<file path="config.mk">
export PLATFORM = asap7
export DESIGN_NAME = regfile_write_arbiter
export DESIGN_NICKNAME = d
export VERILOG_FILES = /design/src/rtl/regfile_write_arbiter.sv
export SDC_FILE = /design/constraint.sdc
export NUM_CORES = 1
export LEC_CHECK = 0
export BUFFER_PORTS_ARGS = -buffer_cell BUFx4_ASAP7_75t_R
export CORE_ASPECT_RATIO = 0.8
export CORE_MARGIN = 1.5
export CORE_UTILIZATION = 50
export CORNER = TC
export CTS_BUF_LIST = BUFx4_ASAP7_75t_R
export CTS_CLUSTER_SIZE = 20
export DETAILED_ROUTE_END_ITERATION = 16
export PLACE_DENSITY = 0.72
export SLEW_MARGIN = 30
export SYNTH_ARGS = -nofsm -noshare
export SYNTH_HDL_FRONTEND = slang
export SYNTH_SLANG_ARGS = --single-unit
</file>
<file path="constraint.sdc">
# times in ps, capacitances in fF
create_clock -name clk -period 490 [get_ports clk]
set_clock_uncertainty 10 [all_clocks]
set_input_delay 73.5 -clock clk [delete_from_list [all_inputs] [get_ports clk]]
set_output_delay 73.5 -clock clk [all_outputs]
set_load 10 [all_outputs]
</file>
<file path="src/rtl/regfile_write_arbiter.sv">
// -----------------------------------------------------------------------------
// regfile_write_arbiter
//
// Write-side front end for the 32x32 register file. Two write sources share the
// file's single write port:
//   - the in-order pipeline writeback (WB), which always wins and passes through
//     combinationally with zero latency;
//   - an auxiliary handshaked source (multi-cycle mult/div, load-miss return),
//     buffered in a small FIFO and drained only on cycles where WB is idle.
// Per-register "write pending" status (busy1/busy2) lets decode stall reads of
// registers that still have a queued aux write. When the FIFO head has been
// blocked by WB for STARVE_LIMIT consecutive cycles, aux_stall_req asks the
// pipeline for a WB bubble so the head can drain.
//
// Ports
//   clk, reset                      clock (rising edge), async active-high reset
//   wb_RegWrite/_Write_register/_Write_data   pipeline writeback request
//   aux_valid/aux_ready/aux_reg/aux_data      aux write handshake (valid&ready)
//   query_reg1/query_reg2           registers being read by decode
//   busy1/busy2                     queried register has a write in the FIFO
//   aux_stall_req                   request a WB bubble next cycle (registered)
//   RegWrite/Write_register/Write_data        register file write port
// -----------------------------------------------------------------------------
module regfile_write_arbiter #(
    parameter int DEPTH        = 4,
    parameter int STARVE_LIMIT = 3
) (
    input  logic        clk,
    input  logic        reset,
    input  logic        wb_RegWrite,
    input  logic [4:0]  wb_Write_register,
    input  logic [31:0] wb_Write_data,
    input  logic        aux_valid,
    output logic        aux_ready,
    input  logic [4:0]  aux_reg,
    input  logic [31:0] aux_data,
    input  logic [4:0]  query_reg1,
    input  logic [4:0]  query_reg2,
    output logic        busy1,
    output logic        busy2,
    output logic        aux_stall_req,
    output logic        RegWrite,
    output logic [4:0]  Write_register,
    output logic [31:0] Write_data
);

    localparam int PTR_W = $clog2(DEPTH);
    localparam int CNT_W = PTR_W + 1;
    localparam logic [CNT_W-1:0] FULL_CNT = CNT_W'(DEPTH);
    localparam logic [3:0]       LIMIT    = 4'(STARVE_LIMIT);

    logic [PTR_W-1:0] rd_ptr;
    logic [PTR_W-1:0] wr_ptr;
    logic [CNT_W-1:0] count;
    logic [3:0]       starve_cnt;
    logic [3:0]       starve_nxt;

    // Entry payload carries no reset: validity is defined by rd_ptr/count.
    logic [4:0]       fifo_reg  [DEPTH];
    logic [31:0]      fifo_data [DEPTH];
    logic [DEPTH-1:0] entry_vld;

    logic wb_act;
    logic fifo_empty;
    logic push;
    logic pop;

    // Writes to r0 are architecturally dropped, so a WB to r0 does not occupy
    // the port and an aux push to r0 completes its handshake without queueing.
    assign wb_act     = wb_RegWrite && (wb_Write_register != 5'd0);
    assign fifo_empty = (count == '0);
    assign aux_ready  = (count != FULL_CNT);
    assign push       = aux_valid && aux_ready && (aux_reg != 5'd0);
    assign pop        = !wb_act && !fifo_empty;

    // Write port mux: WB first, FIFO head second, otherwise idle.
    always_comb begin
        RegWrite       = 1'b0;
        Write_register = 5'd0;
        Write_data     = 32'd0;
        if (wb_act) begin
            RegWrite       = 1'b1;
            Write_register = wb_Write_register;
            Write_data     = wb_Write_data;
        end else if (!fifo_empty) begin
            RegWrite       = 1'b1;
            Write_register = fifo_reg[rd_ptr];
            Write_data     = fifo_data[rd_ptr];
        end
    end

    // An entry is live when its distance from the head (modulo DEPTH) is
    // below the occupancy count.
    always_comb begin
        logic [PTR_W-1:0] offs;
        offs      = '0;
        entry_vld = '0;
        for (int i = 0; i < DEPTH; i++) begin
            offs         = PTR_W'(i) - rd_ptr;
            entry_vld[i] = ({1'b0, offs} < count);
        end
    end

    // Busy scan covers every live entry, including the head being popped now.
    always_comb begin
        busy1 = 1'b0;
        busy2 = 1'b0;
        for (int i = 0; i < DEPTH; i++) begin
            if (entry_vld[i] && (fifo_reg[i] == query_reg1)) busy1 = 1'b1;
            if (entry_vld[i] && (fifo_reg[i] == query_reg2)) busy2 = 1'b1;
        end
        if (query_reg1 == 5'd0) busy1 = 1'b0;
        if (query_reg2 == 5'd0) busy2 = 1'b0;
    end

    // Starvation: count cycles where a queued head loses to WB; saturate.
    always_comb begin
        starve_nxt = starve_cnt;
        if (pop || fifo_empty) begin
            starve_nxt = 4'd0;
        end else if (wb_act && (starve_cnt != LIMIT)) begin
            starve_nxt = starve_cnt + 4'd1;
        end
    end

    // ---- control state register boundary ----
    always_ff @(posedge clk or posedge reset) begin
        if (reset) begin
            rd_ptr        <= '0;
            wr_ptr        <= '0;
            count         <= '0;
            starve_cnt    <= 4'd0;
            aux_stall_req <= 1'b0;
        end else begin
            if (push) wr_ptr <= wr_ptr + 1'b1;
            if (pop)  rd_ptr <= rd_ptr + 1'b1;
            case ({push, pop})
                2'b10:   count <= count + 1'b1;
                2'b01:   count <= count - 1'b1;
                default: count <= count;
            endcase
            starve_cnt    <= starve_nxt;
            aux_stall_req <= (starve_nxt == LIMIT);
        end
    end

    // ---- FIFO payload storage boundary ----
    always_ff @(posedge clk) begin
        if (push) begin
            fifo_reg[wr_ptr]  <= aux_reg;
            fifo_data[wr_ptr] <= aux_data;
        end
    end

endmodule
</file>
; Word level (Yosys, flattened, before mapping)
; Memory sizes are Yosys's and may differ from the RTL's.
; Cells that the tools add are included.
[word_totals]
memories = 2
ramBits = 148
wordCells = 76
ff_bits = 12
[mem_list]
columns = name, words, width, read_ports, rd_clocked_by_memory_dff, wr, line
row1 = fifo_data, 4, 32, 1, 0, 1, 60  ; logic [31:0] fifo_data [DEPTH];
row2 = fifo_reg, 4, 5, 5, 0, 1, 59  ; logic [4:0] fifo_reg [DEPTH];
[op_classes]
n_mux = 21
reduce_logical = 22
add_sub_neg = 9
magnitude_cmp = 4
eq_ne = 13
[op_table]
columns = op, n
row1 = $mux 32, 2
row2 = $eq 5x5->1, 8
row3 = $mux 1, 14
row4 = $logic_and 1x1->1, 13
row5 = $lt 2x3->1, 4
row6 = $logic_not 5->1, 2
row7 = $mux 5, 2
row8 = $reduce_bool 5->1, 2
row9 = $mux 4, 2
row10 = $pmux 3 s2, 1
row11 = $add 2x1->2 const B, 2
row12 = $add 4x1->4 const B, 1
row13 = $eq 4x2->1 const B, 1
row14 = $ne 4x2->1 const B, 1
row15 = $sub 1x2->2 const A, 2
row16 = $sub 2x2->2 const A, 2
row17 = $add 3x1->3 const B, 1
row18 = $logic_not 3->1, 1
row19 = $ne 3x3->1 const B, 1
row20 = $sub 3x1->3 const B, 1
row21 = $eq 2x1->1 const B, 1
row22 = $eq 2x2->1 const B, 1
row23 = $logic_not 1->1, 2
row24 = $reduce_bool 2->1, 1
row25 = $logic_or 1x1->1, 1

; Longest topological paths before layout
; Gate-level depths: netlist of the first run.
[logic_depth]
word_depth = 8
depth_mapped = 8
mapped_depth_nobuf = 5

; Worst setup path before layout of the first run
; OpenSTA, ideal clock, no wires.
[synth_path]
kind = in2out
startpoint = input wb_Write_register[4]
endpoint = output Write_data[28]
arrival_time_ps = 286.5
required_ps = 406.5
cell_stages = 6
setup_slack_ps = 120.0
path_cell_list = OR5x1 -> NAND2x1 -> BUFx2 -> BUFx2 -> OA211x2 -> AO21x1
[synth_between]
elab_chain_cells = 3
[synth_lines]
columns = item, line
row1 = from (decl), 31  ; input logic [4:0] wb_Write_register,
row2 = $reduce_bool 5->1, 70  ; assign wb_act = wb_RegWrite && (wb_Write_register != 5'd0);
row3 = $logic_and 1x1->1, 70
row4 = $mux 32, 81  ; if (wb_act) begin
row5 = to (decl), 44  ; output logic [31:0] Write_data
; Every way passes these cells.

; Worst setup path after layout of the first run
[layout_path]
startpoint = register count[1]
endpoint = output Write_data[18]
[layout_between]
elab_chain_cells = 3
[layout_lines]
columns = item, line
row1 = from (decl), 54  ; logic [CNT_W-1:0] count;
row2 = from (signal assigned), 138  ; 2'b10: count <= count + 1'b1;
row3 = from (signal assigned), 139  ; 2'b01: count <= count - 1'b1;
row4 = from (signal assigned), 140  ; default: count <= count;
row5 = $logic_not 3->1, 71  ; assign fifo_empty = (count == '0);
row6 = $mux 32, 85  ; end else if (!fifo_empty) begin
row7 = $mux 32, 81
; Every way passes these cells.

==> impl_metrics.json, run 1 <==
{
  "status": "finished clean",
  "syn_inst": 961,
  "leakage_uw": 0.114,
  "start_util_pct": 51.0,
  "timing.rr.start": "count[2]$_DFFE_PP0P_",
  "ff2ff_setup_slack_ps": 128,
  "hold_depth": 2,
  "vias": 8856,
  "placement_rows": 51,
  "grt_max_degree": 55,
  "cts_setup_buffers": 0,
  "synthFlopType": "DFFHQNx1",
  "synthArstFlopShare_pct": 7.50,
  "wl_um": 2590,
  "gp_congestion": 0.562,
  "worstPathArrival_ps": 383,
  "synth_area_leaders": "DFFHQNx1 35%, AO21x1 11%, OA211x2 10%",
  "hold_viol": 0,
  "slew_headroom_pct": 48.0,
  "syn_area_um2": 122,
  "clk_pin_slew_worst_paths_ps": 33,
  "ctsLongestPathBuffers": 2,
  "hold_start": "aux_data[5]",
  "ir_worst_vdd_mv": 4.85,
  "die_area_um2": 348,
  "hold_class": "in2reg",
  "clockRootBuffer": "BUFx4",
  "worst_slew_pin_slew_ps": 166,
  "ys_types": 30,
  "crit_fanout": 24,
  "io_buffers": 129,
  "ys_seq_area_share_pct": 38.9,
  "worst_ep_required_time_ps": 407,
  "maxCapViolCount": 0,
  "setup_violations": 0,
  "hold_end": "fifo_data[1][5]$_DFFE_PP_",
  "fin_hold_ws_ps": 11.5,
  "cts_resized": 0,
  "end_kind": "output pin",
  "layout_min_cycle_time_ps": 466,
  "wl_per_cell_um": 2.20,
  "synthToLayoutAreaGrowth_pct": 14.9,
  "ant_nets": 0,
  "yosys_warnings": 1,
  "io_pins": 130,
  "clock.fmax_ghz": 2.15,
  "place_hpwl_um": 1750,
  "grt_pass1_wl_um": 4040,
  "ys_ff_latch": 160,
  "grt_pass1_vias": 7972,
  "die_y_um": 17.0,
  "clk_latency_ps": 77,
  "cts_tree": "done",
  "power_density_mw_per_mm2": 17600,
  "final_nets": 1153,
  "clock-sinks": 160,
  "reg2reg_depth": 5,
  "maxSlewViolCount": 0,
  "total_power_uw": 2480,
  "drtIter0Drc": 250,
  "rsz0062_at_grt": "no",
  "hold_buffers": 0,
  "synth_top_area_share_pct": 35.2,
  "core_um2": 240,
  "drc": 0,
  "antenna_cells": 0,
  "synth_area_leader_cell": "DFFHQNx1",
  "finalSetupTns_ps": 0,
  "die_w_um": 20.5,
  "drt-pass1-iter-count": 4,
  "worst_r2r_endpoint": "count[1]$_DFFE_PP0P_",
  "cts_buffers": 17,
  "routed_via_density": 7.51,
  "critical_path_class": "reg2out",
  "htree_num_levels": 4,
  "fillCellCount": 1247,
  "fin_crit_sh_pct": 95.1,
  "drive_above_1_share_pct": 36.3,
  "start_kind": "flop",
  "largest_register_ffs": 128,
  "grt_use_total_pct": 8.99,
  "grt.overflow.total": 0,
  "syn-mean-instance-area_um2": 0.127
}
==> report_power, final <==
| group | internal [µW] | switching (µW) | leakage (µW) | total [µW] |
|---|---|---|---|---|
| combinational | 673 | 673 | 0.0739 | 1350 |
| sequential | 725 | 158 | 0.0359 | 883 |
| clock | 85.3 | 168 | 0.00425 | 253 |
==> synthesized netlist by cell type (all sizes together), types with 3 or more instances <==
| cell type | count |
|---|---|
| AND2 | 3 |
| AND3 | 9 |
| AND4 | 40 |
| AND5 | 6 |
| AO21 | 158 |
| BUF | 80 |
| DFFASRHQN | 12 |
| DFFHQN | 148 |
| INV | 87 |
| NAND2 | 119 |
| NOR2 | 76 |
| OA21 | 39 |
| OA211 | 109 |
| OAI21 | 3 |
| OR3 | 3 |
| OR5 | 6 |
| XNOR2 | 17 |
| XOR2 | 31 |
==> metrics by stage <==
| step | worst slack, ps | util [%] | instance area, µm² | std cells |
|---|---|---|---|---|
| after floorplan | 120 | - | 123 | 972 |
| after global placement | 90.0 | 56.4 | 135 | 1147 |
| after detailed placement | 87.3 | 56.4 | 135 | 1147 |
| after CTS | 2.95 | 58.5 | 141 | 1179 |
| after global routing | 6.49 | 58.6 | 141 | 1180 |
| final | 23.8 | 58.6 | 141 | 1180 |
==> layer usage <==
layer	routed length (µm)	up-vias	global-route usage [%]
M2	1120	4798	23.1
M1	-	3486	-
M4	248	78	2.44
M3	1130	494	16.2
M7	0	-	0
M6	0	0	0
M5	92	0	2.43
==> cell usage in the layout (no fill, tap or decap), types with 2 or more instances in the layout <==
cell | netlist | layout
AO21x1 | 158 | 158
DFFHQNx1 | 148 | 148
BUFx4 | 0 | 146
NAND2x1 | 119 | 119
OA211x2 | 109 | 109
INVx1 | 87 | 87
NOR2x1 | 76 | 76
AND4x1 | 40 | 40
OA21x2 | 39 | 39
XOR2x2 | 31 | 31
XNOR2x2 | 17 | 17
BUFx6f | 6 | 13
DFFASRHQNx1 | 12 | 12
TIEHIx1 | 1 | 12
BUFx3 | 12 | 12
AND3x1 | 9 | 9
OR5x1 | 6 | 6
AND5x1 | 6 | 6
CKINVDCx6p67 | 0 | 5
AND2x2 | 3 | 3
OR3x1 | 3 | 3
OAI21x1 | 3 | 3
NAND3x2 | 2 | 2
OR2x2 | 2 | 2
AO32x1 | 2 | 2
MAJx2 | 2 | 2
AOI21x1 | 2 | 2
AO22x1 | 2 | 2
INVx4 | 0 | 2
CKINVDCx5p33 | 0 | 2
INVx6 | 0 | 2
INVx5 | 0 | 2
==> worst max path at each step <==
stage	to	slack, ps	startpoint
floorplan	Write_data[28]	120	wb_Write_register[4]
global placement	Write_data[17]	90	wb_Write_register[4]
detailed placement	Write_data[18]	87	wb_Write_register[4]
CTS	Write_data[14]	3	rd_ptr[0]$_DFFE_PP0P_
global route	busy1	6	rd_ptr[1]$_DFFE_PP0P_
finish	Write_data[18]	24	count[1]$_DFFE_PP0P_
==> final cells by class <==
cell class | instances | area [µm²] | share of cell area (%)
repair buffers | 154 | 16.1 | 11.5
clock buffers | 17 | 1.74 | 1.23
tie cells | 12 | 0.525 | 0.373
clock inverters | 15 | 3.40 | 2.41
multi-input cells | 633 | 64.4 | 45.8
well taps | 102 | 2.97 | 2.11
flip-flops and latches | 160 | 47.7 | 33.9
inverters | 87 | 3.81 | 2.70
==> critical path: stages, from the launching register on <==
cell and delay, ps:
DFFASRHQNx1 99, AND2x2 41, NAND2x1 13, BUFx3 39
OA211x2 48, AO21x1 23, BUFx4 36
==> kinds of logic after synthesis <==
group / synth area share (%)
buffers and inverters: 8.40
other: 0.0357
AOI/OAI and AO/OA: 25.9
adders and majority gates: 0.214
DFF: 38.9
and+or+nand+nor: 20.2
xor gates and xnor gates: 6.28
Note: power is estimated with default switching activity, not from simulation.
==> run 2: changes to the inputs <==
Settings changed: CORE_UTILIZATION 50 to 43, PLACE_DENSITY 0.72 to not set.
==> run 2 against run 1 <==
Against the previous run:
- combinational power about the same
- maximum frequency barely moved
- non-clock buffer count down 1
- via count is 0.29% lower
- utilization is 9.0 points lower
- final cell count is 0.59% higher
- critical path type unchanged
- critical endpoint is now Write_data[27]
- largest cell class unchanged
==> impl_metrics.json, run 2 (synthesis gave the netlist of run 1 again) <==
{
  "grt_max_degree": 75,
  "layout_common_cells": "158 x AO21x1, 148 x DFFHQNx1, 146 x BUFx4, 119 x NAND2x1, 109 x OA211x2",
  "clockRootBuffer": "BUFx4",
  "power_density_mw_per_mm2": 17700,
  "die_area_um2": 396,
  "worstPathArrival_ps": 383,
  "final_cells": 1187,
  "postLayoutCoreUtil_pct": 49.6,
  "drtIter0Drc": 200,
  "die_w_um": 21.9,
  "maxSlewViolCount": 0,
  "wl_per_cell_um": 2.34,
  "leakage_uw": 0.112,
  "maxCapViolCount": 0,
  "reg2reg_depth": 5,
  "core_um2": 280,
  "end_kind": "output pin",
  "finalSetupTns_ps": 0,
  "setup_violations": 0,
  "routed_via_density": 7.44,
  "wl_m4_um": 224,
  "hold_buffers": 0,
  "wl_m2_um": 1270,
  "place_hpwl_um": 1820,
  "place_area_um2": 135,
  "total_power_uw": 2450,
  "wl_um": 2780,
  "start_util_pct": 43.8,
  "ir_worst_vdd_mv": 3.82,
  "antenna_cells": 0,
  "hold_viol": 0,
  "worst_slew_pin_slew_ps": 176,
  "hold_class": "in2reg",
  "hold_depth": 2,
  "drc": 0,
  "drt-pass1-iter-count": 4,
  "clock-sinks": 160,
  "largest_register_ffs": 128,
  "fin_crit_sh_pct": 95.1,
  "crit_fanout": 33,
  "rsz0062_at_grt": "no",
  "grt.overflow.total": 0,
  "placement_rows": 55,
  "vias": 8830,
  "ant_nets": 0,
  "grt_use_total_pct": 8.40,
  "final_nets": 1152,
  "drive_above_1_share_pct": 36.2,
  "ctsLongestPathBuffers": 2,
  "layout.cells.most_common": "AO21x1",
  "gp_congestion": 0.553,
  "cts_buffers": 17,
  "io_buffers": 129,
  "status": "finished clean",
  "wl_m3_um": 1190,
  "synthToLayoutAreaGrowth_pct": 13.3,
  "cts_tree": "done",
  "clock.fmax_ghz": 2.15,
  "ff2ff_setup_slack_ps": 105,
  "dp_cells": 1151,
  "layout_min_cycle_time_ps": 466,
  "clk_latency_ps": 78,
  "clk_pin_slew_worst_paths_ps": 29,
  "grt_pass1_vias": 7752,
  "io_pins": 130,
  "htree_num_levels": 4,
  "cts_setup_buffers": 0,
  "cts_resized": 0,
  "die_y_um": 18.1,
  "critical_path_class": "reg2out",
  "start_kind": "flop",
  "worst_ep_required_time_ps": 407,
  "slew_headroom_pct": 44.9,
  "grt_pass1_wl_um": 4240,
  "final_area_um2": 139
}
==> run 2: power breakdown <==
part	internal (µW)	total (µW)	switching [µW]
registers	726	884	158
logic	664	1340	672
clock network	78.6	233	155
total	1470	2450	985
==> run 2: path summary, 6_finish.rpt <==
kind                                             from                    endpoint
max                             rd_ptr[0]$_DFFE_PP0P_              Write_data[27]
min                                      aux_data[28]  fifo_data[1][28]$_DFFE_PP_
max reg2reg                      count[2]$_DFFE_PP0P_  fifo_data[1][17]$_DFFE_PP_
min reg2reg                fifo_data[3][11]$_DFFE_PP_  fifo_data[3][11]$_DFFE_PP_
max in group asynchronous                       reset     starve_cnt[3]$_DFF_PP0_
min in group asynchronous                       reset       rd_ptr[1]$_DFFE_PP0P_
==> run 2: metrics by stage <==
step | worst slack, ps | hold slack (ps)
2_1_floorplan | 120 | 52.2
3_5_place_dp | 70.1 | 54.5
5_1_grt | 6.44 | 4.27
4_1_cts | 10.4 | 8.86
6_report | 23.9 | 12.7
3_3_place_gp | 73.5 | 54.5
==> run 2: cell type report <==
cell class | count | area (µm²)
multi-input cells | 633 | 64.4
clock buffers | 17 | 1.74
well taps | 110 | 3.21
repair buffers | 153 | 15.6
flip-flops and latches | 160 | 47.7
fillers | 1513 | 141
inverters | 87 | 3.81
clock inverters | 15 | 1.79
tie cells | 12 | 0.525
==> run 2: critical path, cell delays in order (launching register included) <==
cell	delay (ps)
DFFASRHQNx1	70
BUFx3	26
BUFx3	49
NAND2x1	15
OA211x2	39
OA211x2	31
AO21x1	23
BUFx4	37
==> run 2: metal layers <==
metal	up-vias	part of all wire, %	global-route usage, %
M7	-	0	0
M6	0	0	0
M5	0	3.5	2.12
M4	96	8.0	2.69
M3	434	43	14.8
M2	4816	46	21.7
M1	3484	-	-
